<file path="src/rtl/lenet_pkg.sv">
// Shared LeNet controller definitions: default sizing constants and the
// layer-sequencer state type.
package lenet_pkg;

  localparam int unsigned SEQ_NUM_LAYERS = 4;
  localparam int unsigned SEQ_IDX_W      = 2;
  localparam int unsigned SEQ_TIMEOUT_W  = 20;
  localparam int unsigned SEQ_FRAME_W    = 16;

  typedef enum logic [2:0] {
    SEQ_IDLE   = 3'd0,
    SEQ_LAUNCH = 3'd1,
    SEQ_WAIT   = 3'd2,
    SEQ_NEXT   = 3'd3,
    SEQ_DONE   = 3'd4,
    SEQ_ERR    = 3'd5
  } seq_state_e;

endpackage

</file>
<file path="src/rtl/layer_sequencer_next_layer_find.sv">
// Combinational search for the next enabled layer: lowest set mask bit when
// first_i is high, otherwise lowest set bit strictly above cur_i.
module next_layer_find
  import lenet_pkg::*;
#(
  parameter int unsigned NUM_LAYERS = SEQ_NUM_LAYERS,
  parameter int unsigned IDX_W      = SEQ_IDX_W
) (
  input  logic [NUM_LAYERS-1:0] mask_i,
  input  logic [IDX_W-1:0]      cur_i,
  input  logic                  first_i,
  output logic [IDX_W-1:0]      next_o,
  output logic                  found_o
);

  always_comb begin
    next_o  = '0;
    found_o = 1'b0;
    for (int unsigned i = 0; i < NUM_LAYERS; i++) begin
      if (!found_o && mask_i[i] && (first_i || (i > 32'(cur_i)))) begin
        next_o  = IDX_W'(i);
        found_o = 1'b1;
      end
    end
  end

endmodule

</file>
<file path="src/rtl/layer_sequencer.sv">
// Network-level controller: launches enabled layer engines in index order,
// toggles the ping-pong buffer per completed layer, and guards each layer with a watchdog.
module layer_sequencer
  import lenet_pkg::*;
#(
  parameter int unsigned NUM_LAYERS = SEQ_NUM_LAYERS,
  parameter int unsigned IDX_W      = SEQ_IDX_W,
  parameter int unsigned TIMEOUT_W  = SEQ_TIMEOUT_W,
  parameter int unsigned FRAME_W    = SEQ_FRAME_W
) (
  input  logic                  clk,
  input  logic                  srstn,
  input  logic                  net_start,
  input  logic                  abort,
  input  logic [NUM_LAYERS-1:0] layer_en_mask,
  input  logic [TIMEOUT_W-1:0]  timeout_limit,
  output logic [NUM_LAYERS-1:0] layer_start,
  input  logic [NUM_LAYERS-1:0] layer_done,
  output logic                  mem_sel,
  output logic [IDX_W-1:0]      cur_layer,
  output logic                  busy,
  output logic                  net_done,
  output logic                  error,
  output logic [IDX_W-1:0]      err_layer,
  output logic [FRAME_W-1:0]    frame_cnt
);

  seq_state_e            state_q;
  logic [NUM_LAYERS-1:0] mask_q;
  logic [TIMEOUT_W-1:0]  limit_q;
  logic [TIMEOUT_W-1:0]  timer_q;
  logic [IDX_W-1:0]      cur_q;
  logic                  mem_sel_q;
  logic                  error_q;
  logic [IDX_W-1:0]      err_layer_q;
  logic [FRAME_W-1:0]    frame_q;

  logic [NUM_LAYERS-1:0] find_mask;
  logic                  find_first;
  logic [IDX_W-1:0]      find_idx;
  logic                  find_found;

  // One finder serves both the start-of-frame search (live mask) and the
  // advance from NEXT (captured mask).
  always_comb begin
    find_first = (state_q == SEQ_IDLE);
    find_mask  = find_first ? layer_en_mask : mask_q;
  end

  next_layer_find #(
    .NUM_LAYERS (NUM_LAYERS),
    .IDX_W      (IDX_W)
  ) u_find (
    .mask_i  (find_mask),
    .cur_i   (cur_q),
    .first_i (find_first),
    .next_o  (find_idx),
    .found_o (find_found)
  );

  always_ff @(posedge clk or negedge srstn) begin
    if (!srstn) begin
      state_q     <= SEQ_IDLE;
      mask_q      <= '0;
      limit_q     <= '0;
      timer_q     <= '0;
      cur_q       <= '0;
      mem_sel_q   <= 1'b0;
      error_q     <= 1'b0;
      err_layer_q <= '0;
      frame_q     <= '0;
    end else begin
      case (state_q)
        SEQ_IDLE: begin
          if (net_start) begin
            mask_q    <= layer_en_mask;
            limit_q   <= timeout_limit;
            mem_sel_q <= 1'b0;
            error_q   <= 1'b0;
            cur_q     <= find_idx;
            state_q   <= find_found ? SEQ_LAUNCH : SEQ_DONE;
          end
        end
        SEQ_LAUNCH: begin
          if (abort) begin
            state_q <= SEQ_IDLE;
          end else begin
            timer_q <= '0;
            state_q <= SEQ_WAIT;
          end
        end
        SEQ_WAIT: begin
          if (abort) begin
            state_q <= SEQ_IDLE;
          end else if (layer_done[cur_q]) begin
            mem_sel_q <= ~mem_sel_q;
            state_q   <= SEQ_NEXT;
          end else if ((limit_q != '0) && (timer_q == limit_q - TIMEOUT_W'(1))) begin
            error_q     <= 1'b1;
            err_layer_q <= cur_q;
            state_q     <= SEQ_ERR;
          end else begin
            timer_q <= timer_q + TIMEOUT_W'(1);
          end
        end
        SEQ_NEXT: begin
          if (abort) begin
            state_q <= SEQ_IDLE;
          end else if (find_found) begin
            cur_q   <= find_idx;
            state_q <= SEQ_LAUNCH;
          end else begin
            state_q <= SEQ_DONE;
          end
        end
        SEQ_DONE: begin
          frame_q <= frame_q + FRAME_W'(1);
          state_q <= SEQ_IDLE;
        end
        SEQ_ERR: begin
          if (abort) state_q <= SEQ_IDLE;
        end
        default: state_q <= SEQ_IDLE;
      endcase
    end
  end

  // Start pulse is masked by abort so an aborted LAUNCH never kicks an engine.
  always_comb begin
    layer_start = '0;
    if ((state_q == SEQ_LAUNCH) && !abort) layer_start = NUM_LAYERS'(1) << cur_q;
  end

  assign busy      = (state_q == SEQ_LAUNCH) || (state_q == SEQ_WAIT) ||
                     (state_q == SEQ_NEXT)   || (state_q == SEQ_DONE);
  assign net_done  = (state_q == SEQ_DONE);
  assign mem_sel   = mem_sel_q;
  assign cur_layer = cur_q;
  assign error     = error_q;
  assign err_layer = err_layer_q;
  assign frame_cnt = frame_q;

endmodule

</file>
<file path="config.mk">
export PLATFORM = ihp-sg13g2
export DESIGN_NAME = layer_sequencer
export DESIGN_NICKNAME = d
export VERILOG_FILES = /design/src/rtl/lenet_pkg.sv /design/src/rtl/layer_sequencer_next_layer_find.sv /design/src/rtl/layer_sequencer.sv
export SDC_FILE = /design/constraint.sdc
export NUM_CORES = 1
export LEC_CHECK = 0
export ABC_AREA = 1
export BUFFER_PORTS_ARGS = -buffer_cell sg13g2_buf_1
export CORE_MARGIN = 25
export CORE_UTILIZATION = 64
export CTS_BUF_LIST = sg13g2_buf_4 sg13g2_buf_8
export DETAILED_ROUTE_END_ITERATION = 12
export PLACE_DENSITY = 0.87
export SLEW_MARGIN = 20
export SYNTH_ARGS = -nofsm -noshare
export SYNTH_HDL_FRONTEND = slang
export SYNTH_SLANG_ARGS = --single-unit
</file>
<file path="constraint.sdc">
create_clock -name clk -period 4.8 [get_ports clk]
set_input_delay 0.72 -clock clk [delete_from_list [all_inputs] [get_ports clk]]
set_output_delay 0.72 -clock clk [all_outputs]
set_load 0.05 [all_outputs]
</file>
======== After elaboration in Yosys (flattened, before gate mapping) ========
Cells that the tools add are included.
Widths: inputs -> output; s select.
word-level totals
  register bits ........................... 69
  input bits .............................. 32
  output and inout port bits .............. 28
  logic and storage cells ................. 105
operators by class
  $add $sub $neg .......................... 3
  magnitude comparators ................... 4
  eq/ne operators ......................... 17
  shift-type cells ........................ 1
  multiplexer cells ....................... 37
  bitwise logic cells ..................... 3
  reduce and logical (&&, ||, !) cells .... 31
operators by type and width
  operator               number
  $mux 20                4
  $pmux 20 s2            1
  $mux 3                 7
  $add 20x1->20 const B  1
  $eq 20x20->1           1
  $ne 2x2->1 const B     10
  $reduce_bool 20->1     1
  $sub 20x1->20 const B  1
  $add 16x1->16 const B  1
  $pmux 3 s5             1
  $mux 1                 12
  $mux 2                 6
  $reduce_and 4->1       3
  $reduce_and 5->1       2
  $logic_and 1x1->1      9
  $mux 4                 2
  $eq 3x2->1 const B     2
  $eq 3x3->1 const B     2
  $logic_or 1x1->1       6
  $reduce_bool 2->1      3
  $gt 2x2->1 const A     2
  $logic_not 1->1        4
  $ne 4x4->1 const B     1
  $pmux 1 s2             2
  10 further kinds       12

======== Logic depth before layout (Yosys ltp) ========
Gate-level depths: netlist of run 1.
  depth after elaboration ................. 19
  depth in mapped cells ................... 20
  depth with buffers taken out ............ 19

======== Cells and area by module ========
A second synthesis of run 1 with hierarchy kept.
unflattened totals
  cells, all modules ...................... 509
  area, all modules ....................... 7390.0 um^2
by module, submodules not included
  module           instances  cells an instance  area an instance (um^2)  seq. area each (um^2)
  layer_sequencer  1          484                7159.6                   3380.2
  next_layer_find  1          25                 230.4                    0.0

======== Worst setup path after synthesis of run 1 ========
OpenSTA, ideal clock, no wires.
  kind .................................... flip-flop to flip-flop
  start point ............................. register state_q[1]
  end point ............................... register frame_q[15] (netlist: frame_cnt[15])
  arrival time ............................ 2.181 ns
  required time ........................... 4.671 ns
  path slack .............................. 2.490 ns
  stages on the path, launching flop included .. 15
  buffers on the path ..................... 1
  cells stage by stage .................... dfrbpq_1 > buf_1 > nor3_1 > inv_1 > nor3_1 > nand2_1 > nor2b_1 > nand2_1 > nor2b_1 > nand2_1 > nor2b_1 > nand2_1 > inv_1 > nand3_1 > xnor2_1
on the way
  cells in the longest elaborated chain, start to end .. 1
RTL lines
  item                      RTL line                RTL
  start: declaration        layer_sequencer.sv:28   seq_state_e state_q;
  start signal: assignment  layer_sequencer.sv:81   state_q <= find_found ? SEQ_LAUNCH : SEQ_DONE;
  $eq 3x3->1                --
  via net_done              layer_sequencer.sv:22   output logic net_done,
  end signal: assignment    layer_sequencer.sv:117  frame_q <= frame_q + FRAME_W'(1);
  end: declaration          layer_sequencer.sv:36   logic [FRAME_W-1:0] frame_q;
The timed path passes the listed nets, and every way through them passes these cells.
A chain may end at the register's enable or synchronous reset.

======== Worst setup path in the final report of run 1 ========
  start point ............................. register limit_q[1]
  end point ............................... register timer_q[5]
on the way
  cells in the longest elaborated chain, start to end .. 5
  elaborated cells on any way between the ends .. 6
RTL lines
  item                                   RTL line                RTL
  start: declaration                     layer_sequencer.sv:30   logic [TIMEOUT_W-1:0] limit_q;
  start signal: assignment               layer_sequencer.sv:77   limit_q <= timeout_limit;
  $sub 20x1->20                          layer_sequencer.sv:98   end else if ((limit_q != '0) && (timer_q == limit_q - TIMEOUT_W'(1))) begin
  $eq 20x20->1                           layer_sequencer.sv:98
  $logic_and 1x1->1 (*)                  layer_sequencer.sv:98
  $ne 2x2->1 (no source line) (*)        --
  $reduce_and 5->1 (no source line) (*)  --
  end signal: assignment                 layer_sequencer.sv:103  timer_q <= timer_q + TIMEOUT_W'(1);
  end: declaration                       layer_sequencer.sv:31   logic [TIMEOUT_W-1:0] timer_q;
Mark *: on every way between the ends. The rest lies on a longest branch, timed or not.

==> results of run 1 <==
power breakdown:
part	switching (uW)	total [uW]	internal [uW]
clock network	159	417	258
registers	75.2	1030	957
logic	378	579	201
total	612	2030	1420
layer usage:
layer / vias to the layer above / routed length [um] / GRT usage, %
Metal1: 1880 / - / -
Metal2: 1511 / 7683 / 21.32
Metal3: 80 / 4857 / 10.46
Metal4: 5 / 379 / 0.07541
Metal5: - / 25 / 0
synthesized netlist by cell type, drive strengths merged:
master and n:
xnor2 18, or2 1, nand2 140, and2 1, nor2 51, nor3 28, mux2 8, dfrbpq 68
xor2 9, nand3 49, nand4 3, inv 56, nand2b 9, a22oi 2, a21oi 10, nor4 2
buf 16, and3 1, nor2b 13, o21ai 28
cell families (layout without fill, tap and decap cells):
family          count (synthesis)  in the layout  share of synthesized area [%]
xor+xnor                       27             27                          5.437
mux                             8              8                          2.014
simple gates                  298            298                          34.33
buf+inv                        72            170                          6.922
flops                          68             68                          46.21
compound gates                 40             40                          5.083
sequential cells by signal, indices dropped and copies added (netlist names):
name       cells
frame_cnt     16
timer_q       20
state_q        3
mem_sel        1
error          1
cur_layer      2
err_layer      2
mask_q         3
limit_q       20
cell type report:
class                           count  area share [%]
Multi-Input combinational cell    373           41.77
Sequential cell                    68           41.18
Timing Repair Buffer               85           7.627
Clock buffer                       17           4.845
Inverter                           56           3.769
Clock inverter                     12          0.8075
worst max-delay path: cells and delay by family (launching register included):
family	cells	cell delay, ps
simple gates	19	2090
buf+inv	2	470
flops	1	220
per-stage QoR:
stage                     instance area, um^2  utilization (%)  hold slack, ps  worst slack (ps)
after global routing                     8089            75.05           294.4              1564
after detailed placement                 7631            70.81           270.6              1962
after global placement                   7631            70.81           269.8              2138
after floorplan                          7209                -           268.2              2490
final                                    8089            75.05           278.4              1900
after CTS                                8089            75.05           279.4              1929
path summary, 6_finish.rpt:
kind | start | to | slack [ps]
worst min-delay path | frame_cnt[15] | frame_cnt[15] | 280
max in group asynchronous | srstn | frame_cnt[14] | 3160
min in group asynchronous | srstn | timer_q[16] | 690
worst max register to register | limit_q[1] | timer_q[5] | 1900
worst max-delay path | limit_q[1] | timer_q[5] | 1900
worst min register to register | frame_cnt[15] | frame_cnt[15] | 280
==> results by group, run 1 <==
Status
  • Status: finished with violations
  • Failing checks: max-fanout violations

Timing
  • Max-fanout violation count: 1
  • Fin. Hold Viols: 0
  • Worst-margin pin slew: 436.3 ps
  • Final setup TNS: 0 ps
  • Slew Viols, Final: 0
  • RSZ-0062 raised after global routing: no
  • Post-route clock period utilization: 60.41%
  • Final setup fails: 0
  • Worst slew margin: 82.60%
  • Final Skew: 4.402 ps
  • Max Fclk: 344.9 MHz
  • Fin crit period: a little under 3000 ps

Clock network
  • Clk buf depth: 2
  • Post-CTS sizing: 0
  • TritonCTS clock tree: built
  • Postcts setup bufs: 0
  • Worst-path clk slew: 30 ps
  • Clock sink count: 68
  • Htree depth: 4
  • Worst skew pair latency: 330 ps
  • Root Driver: buf_4
  • Clock buffer count from CTS: 17
  • Hold Buf Count CTS: 0

Cells and area
  • N_diodes: 0
  • Layout area overhead: 12.21%
  • Seq. cell area: between 3000 and 4000 um^2
  • Commonest non-fill, non-tap cells in the layout: 124 x nand2_1, 85 x buf_1, 68 x inv_1, 68 x dfrbpq_1, 49 x nand3_1
  • Finished Layout Cells: 611
  • Multi-input logic area: 3378 um^2
  • Commonest non-fill, non-tap cell in the layout: nand2_1
  • Fill count: ~480
  • Fin nets: 633
  • Layout cell share with drive strength beyond 1: 6.874%

Critical path
  • Startpoint types: register
  • Max stage delay on crit path: about 320 ps
  • Worst path arrival time: 3110 ps
  • Crit path top cell by count: nand2_1
  • Slowest cell on the critical path: nand4_1
  • Crit path cell chain: nor2_2, nand4_1, nor3_2, nand4_1, nor3_2, nand2_1, nand2_1, nand2_1, nand2b_1, nand2_1, nor2_1, nand2_1, nor2_2, nand2_2, nand2_2, nand2_2, nand2_2, buf_1, buf_1, nand2_1, nand2_1
  • Crit Path Max Fanout: 8
  • Setup crit end kind: register
  • Data required, critical path: around 5000 ps
  • Critical path class: reg2reg
  • Reg2reg path depth: 21

Synthesis
  • Post-Synthesis Cells: 513
  • Sequential-to-total area share from yosys stat: between 40 and 50%
  • Synth area leaders: dfrbpq_1 46%, nand2_1 12%, nand3_1 6.2%
  • Ys Warns: 1
  • Mean Syn Cell Area: 14.05 um^2
  • Area leader, netlist: dfrbpq_1
  • Synthesized cell area: 7209 um^2
  • Syn nets: approximately 550
  • Synth Register Bits: a little under 70
  • Post-synth top area share: 46.21%
  • Number of distinct library cells after synthesis: 26

Route
  • Vias/cell: 5.689
  • DRC Markers: 0
  • DR WL/cell: 21.19 um
  • Detail Route Antenna Nets: 0
  • WL final: 12.95 mm
  • Initial DRC Count: 273
  • Vias: 3,476
  • Drt pass-1 iters: 4

Run
  • Max-cap viol count: 0

Floorplan
  • DIE AREA: 24,380 um^2
  • IO Count: 60
  • Area of the core: 10,780 um^2
  • Die Y-Extent: 156.1 um
  • N_taps: 0
  • Row count: 27
  • Starting Density: between 60% and 70%
  • Die width: 156.1 um

Global routing
  • Gr usage total: between 7 and 8%
  • Vias in the first global route: 3,532
  • Grt ovf: 0
  • First-pass GRT wire length: 21.43 mm
  • Initial antenna violation count: 0
  • Largest net degree at the start of global routing: 17

Worst hold path
  • Hold depth: 1
  • Hold Crit Class: reg2reg

Pwr
  • Maximum vdd drop: approximately 4.0 mV
  • Pwr Total: 2028 uW
  • Pwr Density: between 200 and 300 nW/um^2
  • Lkg Pwr: 0.2136 uW

Placement
  • Port Buffers: between 50 and 60
  • DPL Wire Length: 10.22 mm
  • Routability cong.: 0.5021
  • DP Cell Count: between 500 and 600
Note: power is estimated with default switching activity, not from simulation.
==> run 2: changes to the inputs <==
--- a/config.mk
+++ b/config.mk
@@ -8,10 +8,10 @@
 export ABC_AREA = 1
 export BUFFER_PORTS_ARGS = -buffer_cell sg13g2_buf_1
 export CORE_MARGIN = 25
-export CORE_UTILIZATION = 64
+export CORE_UTILIZATION = 53
 export CTS_BUF_LIST = sg13g2_buf_4 sg13g2_buf_8
 export DETAILED_ROUTE_END_ITERATION = 12
-export PLACE_DENSITY = 0.87
+export PLACE_DENSITY = 0.76
 export SLEW_MARGIN = 20
 export SYNTH_ARGS = -nofsm -noshare
 export SYNTH_HDL_FRONTEND = slang
==> constraint.sdc (replaced) <==
create_clock -name clk -period 2.4 [get_ports clk]
set_input_delay 0.36 -clock clk [delete_from_list [all_inputs] [get_ports clk]]
set_output_delay 0.36 -clock clk [all_outputs]
set_load 0.05 [all_outputs]
==> results by group, run 2 (same netlist as run 1, synthesis figures left out) <==
Clock network
  • Root Driver: buf_4
  • TritonCTS clock tree: built
  • Hold Buf Count CTS: 0
  • Clock sink count: 68
  • Clk buf depth: 2
  • Clock buffer count from CTS: 17
  • Htree depth: 4
  • Worst-path clk slew: 30 ps
  • Worst skew pair latency: 330 ps

Placement
  • Post-DP Area: 7747 um^2
  • DPL Wire Length: 10.18 mm
  • Port Buffers: 59
  • DP Cell Count: 593
  • Routability cong.: 0.4760

Critical path
  • Setup crit end kind: register
  • Worst path arrival time: 2400 ps
  • CP bufs+invs: 2
  • Worst r2r src: limit_q[1]
  • Data required, critical path: 2610 ps
  • Crit-path leading delay family: simple AND/OR/NAND/NOR gates
  • Critical path class: reg2reg
  • Crit Path Max Fanout: 8
  • Slowest cell on the critical path: dfrbpq_1
  • Crit path top cell by count: nand2_1
  • Startpoint types: register
  • Crit path cell chain: nor2_2, nand4_1, nor3_2, nand4_1, buf_4, nor3_2, nand4_1, nand2_1, nand2_1, nand2_1, nand2_1, nor2_2, nand2_2, nand2_2, nand2_2, nand2_2, buf_2, nand2_1, nand2_1
  • Critical path launch point: limit_q[1]
  • Max stage delay on crit path: roughly 220 ps

Timing
  • Slew Viols, Final: 0
  • Fin crit period: 2193 ps
  • Fin. Hold Viols: 0
  • Worst-margin pin slew: 420.6 ps
  • Max Fclk: approximately 460 MHz
  • Max-fanout violation count: 1
  • Final setup fails: 0
  • Worst slew margin: 83.23%
  • Post-route clock period utilization: 91.37%
  • Final Skew: 6.818 ps

Pwr
  • Maximum vdd drop: about 6.8 mV
  • Switch Pwr: 1227 uW
  • Pwr Total: slightly above 4000 uW
  • Combinational share of power: 29.5%
  • Int Pwr: 2874 uW
  • Pwr Density: 495.4 nW/um^2
  • Switching part of the total: 29.92%
  • Sequential share of power: 50.1%
  • Clock share of power: 20.4%
  • Lkg Pwr: about 0.34 uW

Worst hold path
  • Hold Crit Class: in2reg
  • Hold path start: timeout_limit[14]

Floorplan
  • Row count: 30
  • Die Y-Extent: 166.6 um
  • Starting Density: 54.72%
  • N_taps: 0
  • Die width: ~170 um
  • Area of the core: 13,170 um^2
  • IO Count: 60
  • DIE AREA: 27,760 um^2

Cells and area
  • Layout area overhead: 14.83%
  • Finished Layout Cells: between 600 and 700
  • N_diodes: 0
  • Multi-input logic area: 3397 um^2
  • Final Util: around 63%
  • Layout cell share with drive strength beyond 1: approximately 8.4%
  • Post-Layout Inst Area: 8277 um^2
  • Commonest non-fill, non-tap cells in the layout: 123 x nand2_1, 95 x buf_1, 68 x inv_1, 68 x dfrbpq_1, 49 x nand3_1
  • Fin nets: 650
  • Fill count: 721
  • Seq. cell area: around 3300 um^2
  • Commonest non-fill, non-tap cell in the layout: nand2_1

Route
  • Vias: approximately 3,500
  • DRC Markers: 0
  • Vias/cell: 5.548
  • DR WL/cell: 20.36 um
  • Drt pass-1 iters: 4
  • WL final: 12.79 mm
  • Detail Route Antenna Nets: 0
  • Initial DRC Count: 182

Global routing
  • Gr usage total: under 10%
  • First-pass GRT wire length: 21.04 mm
  • Vias in the first global route: roughly 3,600
  • Grt ovf: 0
  • Largest net degree at the start of global routing: 17
  • Initial antenna violation count: 0

Status
  • Failing checks: max-fanout violations
  • Status: finished with violations

Run
  • Max-cap viol count: 0
==> run 2: cell types whose count changed in the layout (fill, tap and decap cells not counted) <==
cell	before	now
buf_2	0	4
nor2_1	47	45
buf_4	1	2
nor3_1	24	23
nor3_2	4	5
buf_8	16	18
buf_1	85	95
nand2_1	124	123
nand2_2	16	17
nor2_2	4	6
==> run 2: repair_timing <==
item,in CTS,in global routing
setup buffers,0,6
endpoints found under the hold margin,0,0
setup endpoints to repair,0,20
gates resized for setup,0,5
==> run 2: power groups by stage <==
stage                     combinational (uW)  sequential (uW)  clock, uW
final                                   1210             2050        837
after global routing                    1350             2080        909
after CTS                               1190             2050        857
after detailed placement                1180             2070          0
after global placement                  1160             2060          0
after floorplan                          844             2130          0
==> run 2: per-layer routing <==
layer / GRT usage, % / routed length (um) / vias to the layer above
Metal1: - / - / 1905
Metal2: 17.40 / 7493 / 1510
Metal3: 8.991 / 4907 / 69
Metal4: 0.1751 / 384 / 0
Metal5: 0 / 0 / -
==> run 2: worst min-delay path, cell delays in order <==
cell and delay, ps:
buf_1 50, nand2_1 30, o21ai_1 40
==> run 2: final cells by class <==
class                   instances  area share, %
inverters                      56          3.683
clock inverters                12         0.7891
repair buffers                102          9.513
multi-input cells             373          41.03
clock buffers                  17          4.735
flip-flops and latches         68          40.25
==> run 2: through the flow <==
stage | hold slack, ps | worst slack (ps) | setup TNS, ps
finish | 186.5 | 207.1 | 0
global route | 167.0 | -19.10 | -20.16
CTS | 168.9 | 85.93 | 0
detailed placement | 277.2 | 119.5 | 0
global placement | 269.4 | 199.7 | 0
floorplan | 268.2 | 90.06 | 0
==> run 2: path summary, 6_finish.rpt <==
check / cells after the start / end / slack [ps]
min in group asynchronous: 1 / timer_q[1] / 320
max in group asynchronous: 4 / frame_cnt[4] / 1410
hold / removal: 3 / limit_q[14] / 190
hold reg to reg: 1 / frame_cnt[15] / 280
setup reg to reg: 19 / timer_q[12] / 210
setup / recovery: 19 / timer_q[12] / 210
